==> src/rtl/roi_pkg.sv <==
// Shared types and defaults for the ROI bounding-box tracker.
// Optional centroid sums are enabled by ROI_BBOX_CENTROID_EN.
package roi_pkg;

  typedef enum logic [1:0] {
    IDLE,
    ARM,
    CAPTURE,
    DONE
  } state_t;

  localparam int IMG_W_DEF = 320;
  localparam int IMG_H_DEF = 240;
  localparam int CNT_W_DEF = 10;

endpackage

==> src/rtl/roi_row_accum.sv <==
// Per-row white count, column limits and optional x-sum for the ROI tracker.
// ROI_BBOX_CENTROID_EN adds the per-row x-sum and unsaturated pixel count.
module roi_row_accum #(
  parameter int X_W   = 12,
  parameter int CNT_W = 10
) (
  input  logic             clk,
  input  logic             rst_n,
  input  logic             clr,
  input  logic             pix,
  input  logic             white,
  input  logic             eor,
  input  logic [X_W-1:0]   x,
  output logic [CNT_W-1:0] cnt,
  output logic [X_W-1:0]   x_min,
  output logic [X_W-1:0]   x_max
`ifdef ROI_BBOX_CENTROID_EN
  ,
  output logic [2*X_W-1:0] x_sum,
  output logic [X_W:0]     npix
`endif
);

  logic [CNT_W-1:0] r_cnt;
  logic [X_W-1:0]   r_min;
  logic [X_W-1:0]   r_max;
  logic [CNT_W-1:0] b_cnt;
  logic [X_W-1:0]   b_min;
  logic [X_W-1:0]   b_max;
  logic             hit;
  logic             first;

  assign hit = pix && white;

  // A frame restart discards the stored row before this beat's pixel lands.
  always_comb begin
    b_cnt = clr ? '0 : r_cnt;
    b_min = clr ? '0 : r_min;
    b_max = clr ? '0 : r_max;
    first = (b_cnt == '0);
    cnt   = b_cnt;
    x_min = b_min;
    x_max = b_max;
    if (hit) begin
      if (b_cnt != '1) cnt = b_cnt + 1'b1;
      if (first || x < b_min) x_min = x;
      if (first || x > b_max) x_max = x;
    end
  end

  always_ff @(posedge clk) begin
    if (!rst_n || eor) begin
      r_cnt <= '0;
      r_min <= '0;
      r_max <= '0;
    end else begin
      r_cnt <= cnt;
      r_min <= x_min;
      r_max <= x_max;
    end
  end

`ifdef ROI_BBOX_CENTROID_EN
  logic [2*X_W-1:0] r_sum;
  logic [X_W:0]     r_npix;
  logic [2*X_W-1:0] b_sum;
  logic [X_W:0]     b_npix;

  always_comb begin
    b_sum  = clr ? '0 : r_sum;
    b_npix = clr ? '0 : r_npix;
    x_sum  = hit ? b_sum + {{X_W{1'b0}}, x} : b_sum;
    npix   = hit ? b_npix + 1'b1 : b_npix;
  end

  always_ff @(posedge clk) begin
    if (!rst_n || eor) begin
      r_sum  <= '0;
      r_npix <= '0;
    end else begin
      r_sum  <= x_sum;
      r_npix <= npix;
    end
  end
`endif

endmodule

==> src/rtl/roi_bbox_tracker.sv <==
// Per-frame qualifying-row bounding box and peak row count on the BW stream.
// Centroid sums are built only when ROI_BBOX_CENTROID_EN is defined.
module roi_bbox_tracker
  import roi_pkg::*;
#(
  parameter int IMG_W = IMG_W_DEF,
  parameter int IMG_H = IMG_H_DEF,
  parameter int X_W   = 12,
  parameter int Y_W   = 12,
  parameter int CNT_W = CNT_W_DEF
) (
  input  logic                   iCLK,
  input  logic                   iRST,
  input  logic                   iSTART,
  input  logic                   iNewFrame,
  input  logic                   iDATA,
  input  logic                   iDVAL,
  input  logic [CNT_W-1:0]       iTHRESH,
  output logic                   oBUSY,
  output logic                   oDONE,
  output logic                   oFOUND,
  output logic                   oERR,
  output logic [X_W-1:0]         oX_MIN,
  output logic [X_W-1:0]         oX_MAX,
  output logic [Y_W-1:0]         oY_MIN,
  output logic [Y_W-1:0]         oY_MAX,
  output logic [CNT_W-1:0]       oROW_MAX,
  output logic [Y_W-1:0]         oROW_MAX_Y,
  output logic [X_W+Y_W+X_W-1:0] oSUM_X,
  output logic [X_W+Y_W+Y_W-1:0] oSUM_Y,
  output logic [X_W+Y_W-1:0]     oPIX_CNT
);

  localparam logic [X_W-1:0] X_LAST = X_W'(IMG_W - 1);
  localparam logic [Y_W-1:0] Y_LAST = Y_W'(IMG_H - 1);

  state_t         state;
  logic [X_W-1:0] x;
  logic [Y_W-1:0] y;
  logic [X_W-1:0] x_eff;
  logic [Y_W-1:0] y_eff;
  logic           in_frame;
  logic           restart;
  logic           pix;
  logic           eor;
  logic           last;
  logic           start_ok;
  logic           qual;

  logic [CNT_W-1:0] rc;
  logic [X_W-1:0]   rxmin;
  logic [X_W-1:0]   rxmax;

  logic             n_found;
  logic [X_W-1:0]   n_xmin;
  logic [X_W-1:0]   n_xmax;
  logic [Y_W-1:0]   n_ymin;
  logic [Y_W-1:0]   n_ymax;
  logic [CNT_W-1:0] n_rmax;
  logic [Y_W-1:0]   n_rmy;

  assign in_frame = (state == ARM) || (state == CAPTURE);
  assign start_ok = iSTART && ((state == IDLE) || (state == DONE));
  assign restart  = iNewFrame && in_frame;
  assign pix      = iDVAL && ((state == CAPTURE) || restart);
  assign x_eff    = restart ? '0 : x;
  assign y_eff    = restart ? '0 : y;
  assign eor      = pix && (x_eff == X_LAST);
  assign last     = eor && (y_eff == Y_LAST);
  assign qual     = (rc >= iTHRESH) && (rc != '0);

`ifdef ROI_BBOX_CENTROID_EN
  logic [2*X_W-1:0]         rxsum;
  logic [X_W:0]             rnpix;
  logic [X_W+Y_W+X_W-1:0]   n_sx;
  logic [X_W+Y_W+Y_W-1:0]   n_sy;
  logic [X_W+Y_W-1:0]       n_pc;
`endif

  roi_row_accum #(
    .X_W   (X_W),
    .CNT_W (CNT_W)
  ) u_row (
    .clk   (iCLK),
    .rst_n (iRST),
    .clr   (restart),
    .pix   (pix),
    .white (iDATA),
    .eor   (eor),
    .x     (x_eff),
    .cnt   (rc),
    .x_min (rxmin),
    .x_max (rxmax)
`ifdef ROI_BBOX_CENTROID_EN
    ,
    .x_sum (rxsum),
    .npix  (rnpix)
`endif
  );

  // Next-result view: restart clears first, then this beat's end-of-row commits.
  always_comb begin
    n_found = restart ? 1'b0 : oFOUND;
    n_xmin  = restart ? '0 : oX_MIN;
    n_xmax  = restart ? '0 : oX_MAX;
    n_ymin  = restart ? '0 : oY_MIN;
    n_ymax  = restart ? '0 : oY_MAX;
    n_rmax  = restart ? '0 : oROW_MAX;
    n_rmy   = restart ? '0 : oROW_MAX_Y;
    if (eor) begin
      if (qual) begin
        if (!n_found || rxmin < n_xmin) n_xmin = rxmin;
        if (!n_found || rxmax > n_xmax) n_xmax = rxmax;
        if (!n_found) n_ymin = y_eff;
        n_ymax  = y_eff;
        n_found = 1'b1;
      end
      if (rc > n_rmax) begin
        n_rmax = rc;
        n_rmy  = y_eff;
      end
    end
  end

  always_ff @(posedge iCLK) begin
    if (!iRST) begin
      state <= IDLE;
      oBUSY <= 1'b0;
      oDONE <= 1'b0;
      oERR  <= 1'b0;
    end else begin
      unique case (state)
        IDLE, DONE: begin
          if (iSTART) begin
            state <= ARM;
            oBUSY <= 1'b1;
            oDONE <= 1'b0;
            oERR  <= 1'b0;
          end
        end
        ARM: begin
          if (iNewFrame) begin
            state <= last ? DONE : CAPTURE;
            oBUSY <= !last;
            oDONE <= last;
          end
        end
        CAPTURE: begin
          if (iNewFrame) oERR <= 1'b1;
          if (last) begin
            state <= DONE;
            oBUSY <= 1'b0;
            oDONE <= 1'b1;
          end
        end
        default: state <= IDLE;
      endcase
    end
  end

  always_ff @(posedge iCLK) begin
    if (!iRST || start_ok) begin
      x          <= '0;
      y          <= '0;
      oFOUND     <= 1'b0;
      oX_MIN     <= '0;
      oX_MAX     <= '0;
      oY_MIN     <= '0;
      oY_MAX     <= '0;
      oROW_MAX   <= '0;
      oROW_MAX_Y <= '0;
    end else if (in_frame) begin
      oFOUND     <= n_found;
      oX_MIN     <= n_xmin;
      oX_MAX     <= n_xmax;
      oY_MIN     <= n_ymin;
      oY_MAX     <= n_ymax;
      oROW_MAX   <= n_rmax;
      oROW_MAX_Y <= n_rmy;
      if (pix) begin
        x <= eor ? '0 : x_eff + 1'b1;
        y <= eor ? y_eff + 1'b1 : y_eff;
      end else if (restart) begin
        x <= '0;
        y <= '0;
      end
    end
  end

`ifdef ROI_BBOX_CENTROID_EN
  always_comb begin
    n_sx = restart ? '0 : oSUM_X;
    n_sy = restart ? '0 : oSUM_Y;
    n_pc = restart ? '0 : oPIX_CNT;
    if (eor && qual) begin
      n_sx = n_sx + (X_W+Y_W+X_W)'(rxsum);
      n_sy = n_sy + (X_W+Y_W+Y_W)'(y_eff) * (X_W+Y_W+Y_W)'(rnpix);
      n_pc = n_pc + (X_W+Y_W)'(rnpix);
    end
  end

  always_ff @(posedge iCLK) begin
    if (!iRST || start_ok) begin
      oSUM_X   <= '0;
      oSUM_Y   <= '0;
      oPIX_CNT <= '0;
    end else if (in_frame) begin
      oSUM_X   <= n_sx;
      oSUM_Y   <= n_sy;
      oPIX_CNT <= n_pc;
    end
  end
`else
  assign oSUM_X   = '0;
  assign oSUM_Y   = '0;
  assign oPIX_CNT = '0;
`endif

endmodule

==> config.mk <==
export PLATFORM = asap7
export DESIGN_NAME = roi_bbox_tracker
export DESIGN_NICKNAME = d
export VERILOG_FILES = /design/src/rtl/roi_pkg.sv /design/src/rtl/roi_row_accum.sv /design/src/rtl/roi_bbox_tracker.sv
export SDC_FILE = /design/constraint.sdc
export NUM_CORES = 1
export LEC_CHECK = 0
export ABC_CLOCK_PERIOD_IN_PS = 1135
export CORE_ASPECT_RATIO = 0.9
export CORE_MARGIN = 1.5
export CORE_UTILIZATION = 55
export CORNER = BC
export CTS_CLUSTER_SIZE = 16
export DETAILED_ROUTE_END_ITERATION = 8
export DONT_BUFFER_PORTS = 1
export PLACE_DENSITY_LB_ADDON = 0.12
export SLEW_MARGIN = 20
export SYNTH_ARGS = -nofsm -noshare
export SYNTH_HDL_FRONTEND = slang
export SYNTH_SLANG_ARGS = --single-unit
==> constraint.sdc <==
# times in ps, capacitances in fF
create_clock -name iCLK -period 1135 [get_ports iCLK]
set_input_delay 227 -clock iCLK [delete_from_list [all_inputs] [get_ports iCLK]]
set_output_delay 227 -clock iCLK [all_outputs]
set_load 1 [all_outputs]
==> results of run 1 <==
-- Yosys cell counts, drive strengths merged, types with 4 or more instances --
library cell and n:
AOI21 35, OR3 58, OR2 18, OR5 4, NOR3 14, XOR2 4
NOR2 35, MAJ 5, AO211 21, INV 122, NAND2 62, AND2 78
OR4 15, BUF 177, AND3 45, DFFHQN 134, AND4 28, AOI22 7
AOI211 33, AND5 6, OA21 33, XNOR2 36, AO32 9, AO221 6
OA22 6, OAI22 27, AO22 14, OA211 26, OAI21 18, OA31 18
AO21 54
-- path summary, 6_finish.rpt --
kind | startpoint | end | slack, ps | cells after the start
hold / removal | oBUSY$_SDFFE_PN0P_ | oBUSY$_SDFFE_PN0P_ | 44 | 1
setup reg to reg | state[0]$_SDFFE_PN0P_ | oX_MAX[0]$_SDFFE_PP0P_ | 505 | 13
setup / recovery | iNewFrame | oX_MAX[0]$_SDFFE_PP0P_ | 464 | 12
hold reg to reg | oBUSY$_SDFFE_PN0P_ | oBUSY$_SDFFE_PN0P_ | 44 | 1
-- critical path: cells and delay by family --
kind                   cells  cell delay, ps
AOI/OAI and AO/OA          6             219
and+or+nand+nor            5             204
buffers and inverters      1              22
-- flip-flops by register name, indices dropped and copies added, names as in the netlist --
name,cells
y,12
oY_MAX,12
oY_MIN,12
u_row.r_cnt,10
oBUSY,1
oX_MIN,12
oX_MAX,12
x,12
u_row.r_max,12
u_row.r_min,12
oERR,1
oROW_MAX_Y,12
oROW_MAX,10
oFOUND,1
state,2
oDONE,1
-- where the power goes --
| group | internal (W) | switching (W) | leakage, nW |
|---|---|---|---|
| Clock | 0.0000962 | 0.0000974 | 4.80 |
| Sequential | 0.000181 | 0.00000285 | 22.1 |
| Combinational | 0.0000248 | 0.0000456 | 61.7 |
| Total | 0.000302 | 0.000146 | 88.6 |
-- per-layer routing --
| metal | vias to the layer above | track usage (%) | part of all wire, % |
|---|---|---|---|
| M7 | - | 0 | 0 |
| M6 | 0 | 0 | 0 |
| M5 | 0 | 2.32 | 3.2 |
| M4 | 135 | 3.15 | 8.9 |
| M3 | 593 | 19.3 | 47 |
| M2 | 5512 | 24.2 | 41 |
| M1 | 3758 | - | - |
-- area by class of cell --
type / instances / area share (%)
clock buffers: 17 / 2.33
clock inverters: 15 / 1.85
inverters: 122 / 3.70
multi-input cells: 730 / 59.1
flip-flops and latches: 134 / 27.0
well taps: 112 / 2.26
tie cells: 96 / 2.90
repair buffers: 5 / 0.807
-- logic make-up (layout without fill, tap and decap cells) --
group | count (synthesis) | count (layout)
AO/OA/AOI/OAI | 319 | 319
XOR/XNOR | 40 | 40
adder cells (fa/ha/maj) | 5 | 5
buffers and inverters | 299 | 159
flip-flops | 134 | 134
other | 1 | 96
AND/OR/NAND/NOR | 366 | 366
-- stage by stage --
step | total power, W | instance area [µm²] | cells | utilization, % | worst slack [ps]
2_1_floorplan | 0.000265 | 148 | 1259 | - | 549
3_3_place_gp | 0.000256 | 137 | 1195 | 53.4 | 422
3_5_place_dp | 0.000256 | 137 | 1195 | 53.4 | 419
4_1_cts | 0.000446 | 143 | 1227 | 55.8 | 488
5_1_grt | 0.000458 | 145 | 1231 | 56.2 | 457
6_report | 0.000448 | 145 | 1231 | 56.2 | 464
==> qor.yml, run 1 <==
route:
  wl_per_cell_um: 2.55
  postRouteWirelength_mm: 3.14
  drc_errors: 0
  vias: 9998
  firstDrtPassIters: 4
  drt_iter0_markers: 257
  wl_m3_mm: 1.47
  dr_wl_m4_um: 279
  drtAntennaViolNets: 0
  wl_m2_mm: 1.29
  drt-vias-per-instance: 8.12
floorplan:
  ios: 186
  die_area_um2: 368
  rows: 56
  die_w_um: 20.0
  start_util_pct: 55.9
  coreArea_um2: 257
  die_y_um: 18.3
sta:
  slew_headroom_pct: 45.2
  rsz0062_at_grt: "no"
  min_period_over_period_pct: 59.1
  timing.hold.ws_ps: 44.1
  final-setup-viol-count: 0
  final_hold_viol_count: 0
  skew_ps: 5.14
  tightest_slew_ps: 175
  setup_tns_ps: 0
  fin_crit_ps: 671
  slew_violations: 0
  fmax_mhz: 1490
final_layout:
  most-common-layout-cells: "DFFHQNx1 (134), INVx1 (121), TIELOx1 (96)"
  fillers: 1384
  drive_above_1_share_pct: 26.7
  antenna_cells: 0
  multi_input_area_um2: 85.5
  fin_nets: 1122
  seq_area_um2: 39.1
  layout_commonest_cell: "DFFHQNx1"
  syn2layout_area_growth_pct: 0.476
global_route:
  grt_pass1_wl_mm: 4.83
  grt_max_degree: 81
  grt_overflow: 0
  grt_util_all_layers_pct: 10.0
  grt_pass1_vias: 8995
hold_path:
  min_path_type: "flip-flop to flip-flop"
worst_setup_path:
  critPathLaunchType: "input pin"
  crit_fanout: 80
  arrival_ps: 719
  max_stage_delay_ps: 72
  crit_path_end_kind: "flip-flop"
  crit_required_ps: 1183
  path_cells: "AND2x4 > NOR2x1 > INVx1 > AOI21x1 > AO21x1 > AOI211x1 > OA221x2 > OA211x2 > AND3x2 > AND3x1 > OR3x2 > OAI21x1"
  slowest_stage: "NOR2x1"
  worstSetupPathType: "input pin to flip-flop"
clock_tree:
  cts.sink_count: 134
  clock_latency_ps: 65
  cts_tree: "built"
  cts_resized: 0
  cts_buffers: 17
  clk_pin_slew_worst_paths_ps: 13
  clock_path_buffers: 2
  htreeDepth: 4
  root_buffer: "BUFx4"
  cts_hold_buf: 0
  cts_setup_buffers: 0
logic_synthesis:
  synthAdderAreaFrac_pct: 0.456
  synth-xor-area-share_pct: 4.47
  synth_compound_area_share_pct: 30.5
  synthArstFlopShare_pct: 0
  ys_types: 53
  synthFlopType: "DFFHQNx1"
  syn_area_um2: 144
  yosysWarnings: 1
  synth_cells: 1164
  synthTopCellsByArea: "DFFHQNx1 (27%), BUFx2 (8.0%), AND2x2 (4.7%)"
  synth-seq-cells: 134
  avgSynthCellArea_um2: 0.124
  yosysSeqAreaShare_pct: 27.2
  synth_comb_area_leader: "compound AO/OA/AOI/OAI gates"
  yosys.area.top_type: "DFFHQNx1"
  synth_simple_gate_area_share_pct: 24.0
  yosysTopAreaCellShare_pct: 27.2
run_status:
  outcome: "finished clean"
placed_design:
  hpwlAfterDp_mm: 2.20
  io_buffers: 0
  gp_congestion: 0.566
power:
  powerDensity_nw_per_um2: 3100
  leakagePower_nw: 88.6
  vdd_ir_drop_max_mv: 1.39
job:
  max-cap-violations: 0
Power figures use the tool's default switching activity.
==> run 2: changes to the inputs <==
Settings changed: ABC_CLOCK_PERIOD_IN_PS 1135 to 690.
Clock period 1135 ps to 690 ps, I/O delays scaled along.
==> run 2 against run 1 <==
Against the previous run: combinational power is 61% higher; wire length hardly changed; global-route usage hardly changed; core utilization is 0.51 points higher; critical endpoint is now oX_MIN[7]$_SDFFE_PP0P_; largest cell class unchanged; highest routed layer unchanged.
==> qor.yml, run 2 (synthesis gave the netlist of run 1 again) <==
run_status:
  outcome: "finished clean"
global_route:
  grt_pass1_wl_mm: 4.78
  use_m3_pct: 18.8
  grt_util_all_layers_pct: 10.0
  grt_max_degree: 55
  m2_usage_pct: 23.7
  grt_overflow: 0
  grt_util_m4_pct: 3.19
  grt_pass1_vias: 8892
  busiest_layer: "M2"
clock_tree:
  htreeDepth: 4
  cts_resized: 0
  cts_tree: "built"
  clock_latency_ps: 66
  cts.sink_count: 134
  cts_setup_buffers: 0
  root_buffer: "BUFx4"
  cts_buffers: 17
  cts_hold_buf: 0
  clk_pin_slew_worst_paths_ps: 13
  clock_path_buffers: 2
floorplan:
  die_w_um: 20.0
  start_util_pct: 55.9
  coreArea_um2: 257
  die_area_um2: 368
  rows: 56
  ios: 186
  die_y_um: 18.3
power:
  seq_power_share_pct: 38.6
  p_int_w: 0.000547
  pwr-share-clk_pct: 47.0
  powerDensity_nw_per_um2: 5360
  swShare_pct: 30.1
  leakagePower_nw: 89.4
  vdd_ir_drop_max_mv: 2.40
  power_switching_w: 0.000235
  comb_power_share_pct: 14.4
worst_setup_path:
  crit_path_end_kind: "flip-flop"
  worstSetupPathType: "flip-flop to flip-flop"
  critPathLaunchType: "flip-flop"
  crit_required_ps: 746
  crit_fanout: 27
  arrival_ps: 606
placed_design:
  place_area_um2: 138
  io_buffers: 0
  hpwlAfterDp_mm: 2.32
  gp_congestion: 0.592
sta:
  skew_ps: 5.36
  tightest_slew_ps: 243
  final_hold_viol_count: 0
  fmax_mhz: 1820
  slew_headroom_pct: 24.0
  slew_violations: 0
  fin_crit_ps: 550
  min_period_over_period_pct: 79.8
  setup_tns_ps: 0
  rsz0062_at_grt: "no"
  final-setup-viol-count: 0
route:
  postRouteWirelength_mm: 3.14
  drc_errors: 0
  drtAntennaViolNets: 0
  vias: 9900
  drt_iter0_markers: 203
  drt-vias-per-instance: 8.01
  wl_per_cell_um: 2.54
  firstDrtPassIters: 4
final_layout:
  drive_above_1_share_pct: 27.0
  fillers: 1356
  layout_commonest_cell: "DFFHQNx1"
  stdcell_area_um2: 146
  fin_nets: 1127
  antenna_cells: 0
  syn2layout_area_growth_pct: 1.39
  most-common-layout-cells: "DFFHQNx1 (134), INVx1 (121), TIELOx1 (96)"
job:
  max-cap-violations: 0
hold_path:
  min_path_type: "flip-flop to flip-flop"
-- run 2: layout make-up --
class                   count  area (µm²)  share of cell area [%]
clock buffers              20        4.68                    3.21
clock inverters            12        2.90                    1.99
inverters                 122        5.35                    3.67
multi-input cells         730        85.5                    58.6
flip-flops and latches    134        39.1                    26.8
well taps                 112        3.27                    2.24
tie cells                  96        4.20                    2.88
repair buffers             10       0.933                   0.640
-- run 2: power groups by stage --
stage	clock network, W	logic [W]	registers (W)
floorplan	0	0.000126	0.000310
global placement	0	0.000111	0.000312
detailed placement	0	0.000112	0.000312
CTS	0.000369	0.000112	0.000302
global route	0.000379	0.000118	0.000302
finish	0.000367	0.000113	0.000302
-- run 2: final timing paths --
path	start	slack, ps	cells after the start	end
worst max register to register	state[1]$_SDFFE_PN0P_	140	15	oX_MIN[7]$_SDFFE_PP0P_
worst min-delay path	oBUSY$_SDFFE_PN0P_	43	1	oBUSY$_SDFFE_PN0P_
worst max-delay path	state[1]$_SDFFE_PN0P_	140	15	oX_MIN[7]$_SDFFE_PP0P_
worst min register to register	oBUSY$_SDFFE_PN0P_	43	1	oBUSY$_SDFFE_PN0P_
-- run 2: layer usage --
layer	wire length (µm)	up-vias	share of wire [%]
M7	0	-	0
M6	0	0	0
M5	151	0	4.8
M4	284	146	9.0
M3	1430	584	46
M2	1270	5402	40
M1	-	3768	-
-- run 2: stage by stage --
stage / hold WS (ps) / setup slack (ps) / power [W] / util [%] / std cells
final: 42.8 / 140 / 0.000782 / 56.7 / 1236
after global placement: 43.0 / 113 / 0.000423 / 53.8 / 1204
after global routing: 45.6 / 121 / 0.000799 / 56.7 / 1236
after CTS: 43.8 / 145 / 0.000783 / 56.7 / 1236
after detailed placement: 43.6 / 111 / 0.000423 / 53.8 / 1204
after floorplan: 39.0 / 193 / 0.000436 / - / 1259
-- run 2: worst max-delay path, stage by stage (launching register included) --
cell	delay, ps
DFFHQNx1	61
XOR2x2	50
BUFx3	37
AO211x2	27
AO22x1	16
AO32x1	19
AO31x2	36
AO21x2	42
AOI211x1	42
XNOR2x2	29
OR4x1	29
AND2x2	17
AO221x1	52
BUFx3	38
NOR3x1	13
OA31x2	23
==> run 3: changes to the inputs <==
Settings changed: ABC_CLOCK_PERIOD_IN_PS 690 to 470.
Clock period 690 ps to 470 ps, I/O delays scaled along.
==> run 3 against run 2 <==
Against the previous run: combinational power grew 56%; wire length grew 0.92%; first-iteration DRC count grew 28%; sequential share of layout area shrank 0.37 points; critical path depth is the same; worst setup slack lost 130 ps; register-to-register slack lost 130 ps; critical path type unchanged.
==> qor.yml, run 3 (synthesis gave the netlist of run 1 again) <==
sta:
  tightest_slew_ps: 244
  fin_crit_ps: 460
  final_hold_viol_count: 0
  timing.hold.ws_ps: 31.3
  min_period_over_period_pct: 97.9
  setup_tns_ps: 0
  slew_violations: 0
  slew_headroom_pct: 23.6
  skew_ps: 5.08
  rsz0062_at_grt: "no"
  final-setup-viol-count: 0
  setup_ws_ps: 9.94
  fmax_mhz: 2170
placed_design:
  post-place-ws_ps: 3.76
  place_area_um2: 141
  hpwlAfterDp_mm: 2.34
  io_buffers: 0
  gp_congestion: 0.580
global_route:
  grt_util_all_layers_pct: 10.1
  grt_pass1_vias: 9027
  grt_overflow: 0
  grt_pass1_wl_mm: 4.85
  grt_max_degree: 60
clock_tree:
  cts_hold_buf: 0
  clock_latency_ps: 65
  clock_path_buffers: 2
  cts_buffers: 17
  cts_setup_buffers: 0
  clk_pin_slew_worst_paths_ps: 14
  cts_tree: "built"
  cts.sink_count: 134
  root_buffer: "BUFx4"
  htreeDepth: 4
  cts_resized: 0
worst_setup_path:
  critical-path-top-delay-family: "simple AND/OR/NAND/NOR gates"
  crit_required_ps: 524
  critPathLaunchType: "flip-flop"
  startpoint: "state[1]$_SDFFE_PN0P_"
  slowest_stage: "XOR2x2"
  path_cells: "XOR2x2 > AND2x4 > BUFx3 > NOR2x1 > OR3x1 > NAND3x1 > AND4x1 > AND4x1 > OA33x2 > OA31x2 > NOR2x2 > OA21x2 > BUFx3 > NOR2x1 > OA31x2"
  arrival_ps: 514
  crit_buf_inv: 2
  r2r_start: "state[1]$_SDFFE_PN0P_"
  crit_path_end_kind: "flip-flop"
  max_stage_delay_ps: 46
  worstSetupPathType: "flip-flop to flip-flop"
  crit_fanout: 38
route:
  firstDrtPassIters: 4
  drc_errors: 0
  wl_per_cell_um: 2.51
  drtAntennaViolNets: 0
  postRouteWirelength_mm: 3.17
  drt_iter0_markers: 259
  drt-vias-per-instance: 7.95
  vias: 10000
final_layout:
  most-common-layout-cells: "DFFHQNx1 (134), INVx1 (121), TIELOx1 (96)"
  drive_above_1_share_pct: 28.8
  stdcell_area_um2: 148
  fin_nets: 1154
  antenna_cells: 0
  layout_commonest_cell: "DFFHQNx1"
  syn2layout_area_growth_pct: 2.80
job:
  max-cap-violations: 0
floorplan:
  die_area_um2: 368
  coreArea_um2: 257
  rows: 56
  die_y_um: 18.3
  die_w_um: 20.0
  start_util_pct: 55.9
  ios: 186
power:
  leakagePower_nw: 92.1
  powerDensity_nw_per_um2: 7520
  vdd_ir_drop_max_mv: 2.71
run_status:
  outcome: "finished clean"
hold_path:
  min_from: "iRST"
  min_path_type: "input pin to flip-flop"
-- run 3: cell type report --
class                           count  area [µm²]
Inverter                          122        5.35
Clock buffer                       18        3.81
Fill cell                        1406         109
Tie cell                           96        4.20
Clock inverter                     14        3.21
Multi-Input combinational cell    730        85.5
Sequential cell                   134        39.1
Timing Repair Buffer               37        3.53
Tap cell                          112        3.27
-- run 3: worst paths after layout --
kind                                  to  slack [ps]  cells after the start
hold reg to reg       oBUSY$_SDFFE_PN0P_          42                      1
setup reg to reg  oX_MIN[8]$_SDFFE_PP0P_          10                     15
hold / removal         oERR$_SDFFE_PN0P_          31                      1
setup / recovery  oX_MIN[8]$_SDFFE_PP0P_          10                     15
-- run 3: layer usage --
| layer | part of all wire [%] | track usage, % | wire, µm | up-vias |
|---|---|---|---|---|
| M1 | - | - | - | 3822 |
| M2 | 41 | 24.8 | 1300 | 5473 |
| M3 | 46 | 18.9 | 1450 | 613 |
| M4 | 9.5 | 3.04 | 300 | 133 |
| M5 | 3.8 | 2.52 | 119 | 0 |
| M6 | 0 | 0 | 0 | 0 |
| M7 | 0 | 0 | 0 | - |
-- run 3: where the power goes --
group | internal [W] | total [W] | switching (W) | leakage, nW
Sequential | 0.000436 | 0.000442 | 0.00000546 | 22.1
Clock | 0.000259 | 0.000495 | 0.000236 | 5.14
Combinational | 0.0000633 | 0.000176 | 0.000113 | 64.9
-- run 3: per-stage QoR --
step | power, W | instances | util [%]
finish | 0.00111 | 1263 | 57.5
global route | 0.00114 | 1263 | 57.5
CTS | 0.00111 | 1263 | 57.5
detailed placement | 0.000631 | 1231 | 54.8
global placement | 0.000631 | 1231 | 54.8
floorplan | 0.000640 | 1259 | -
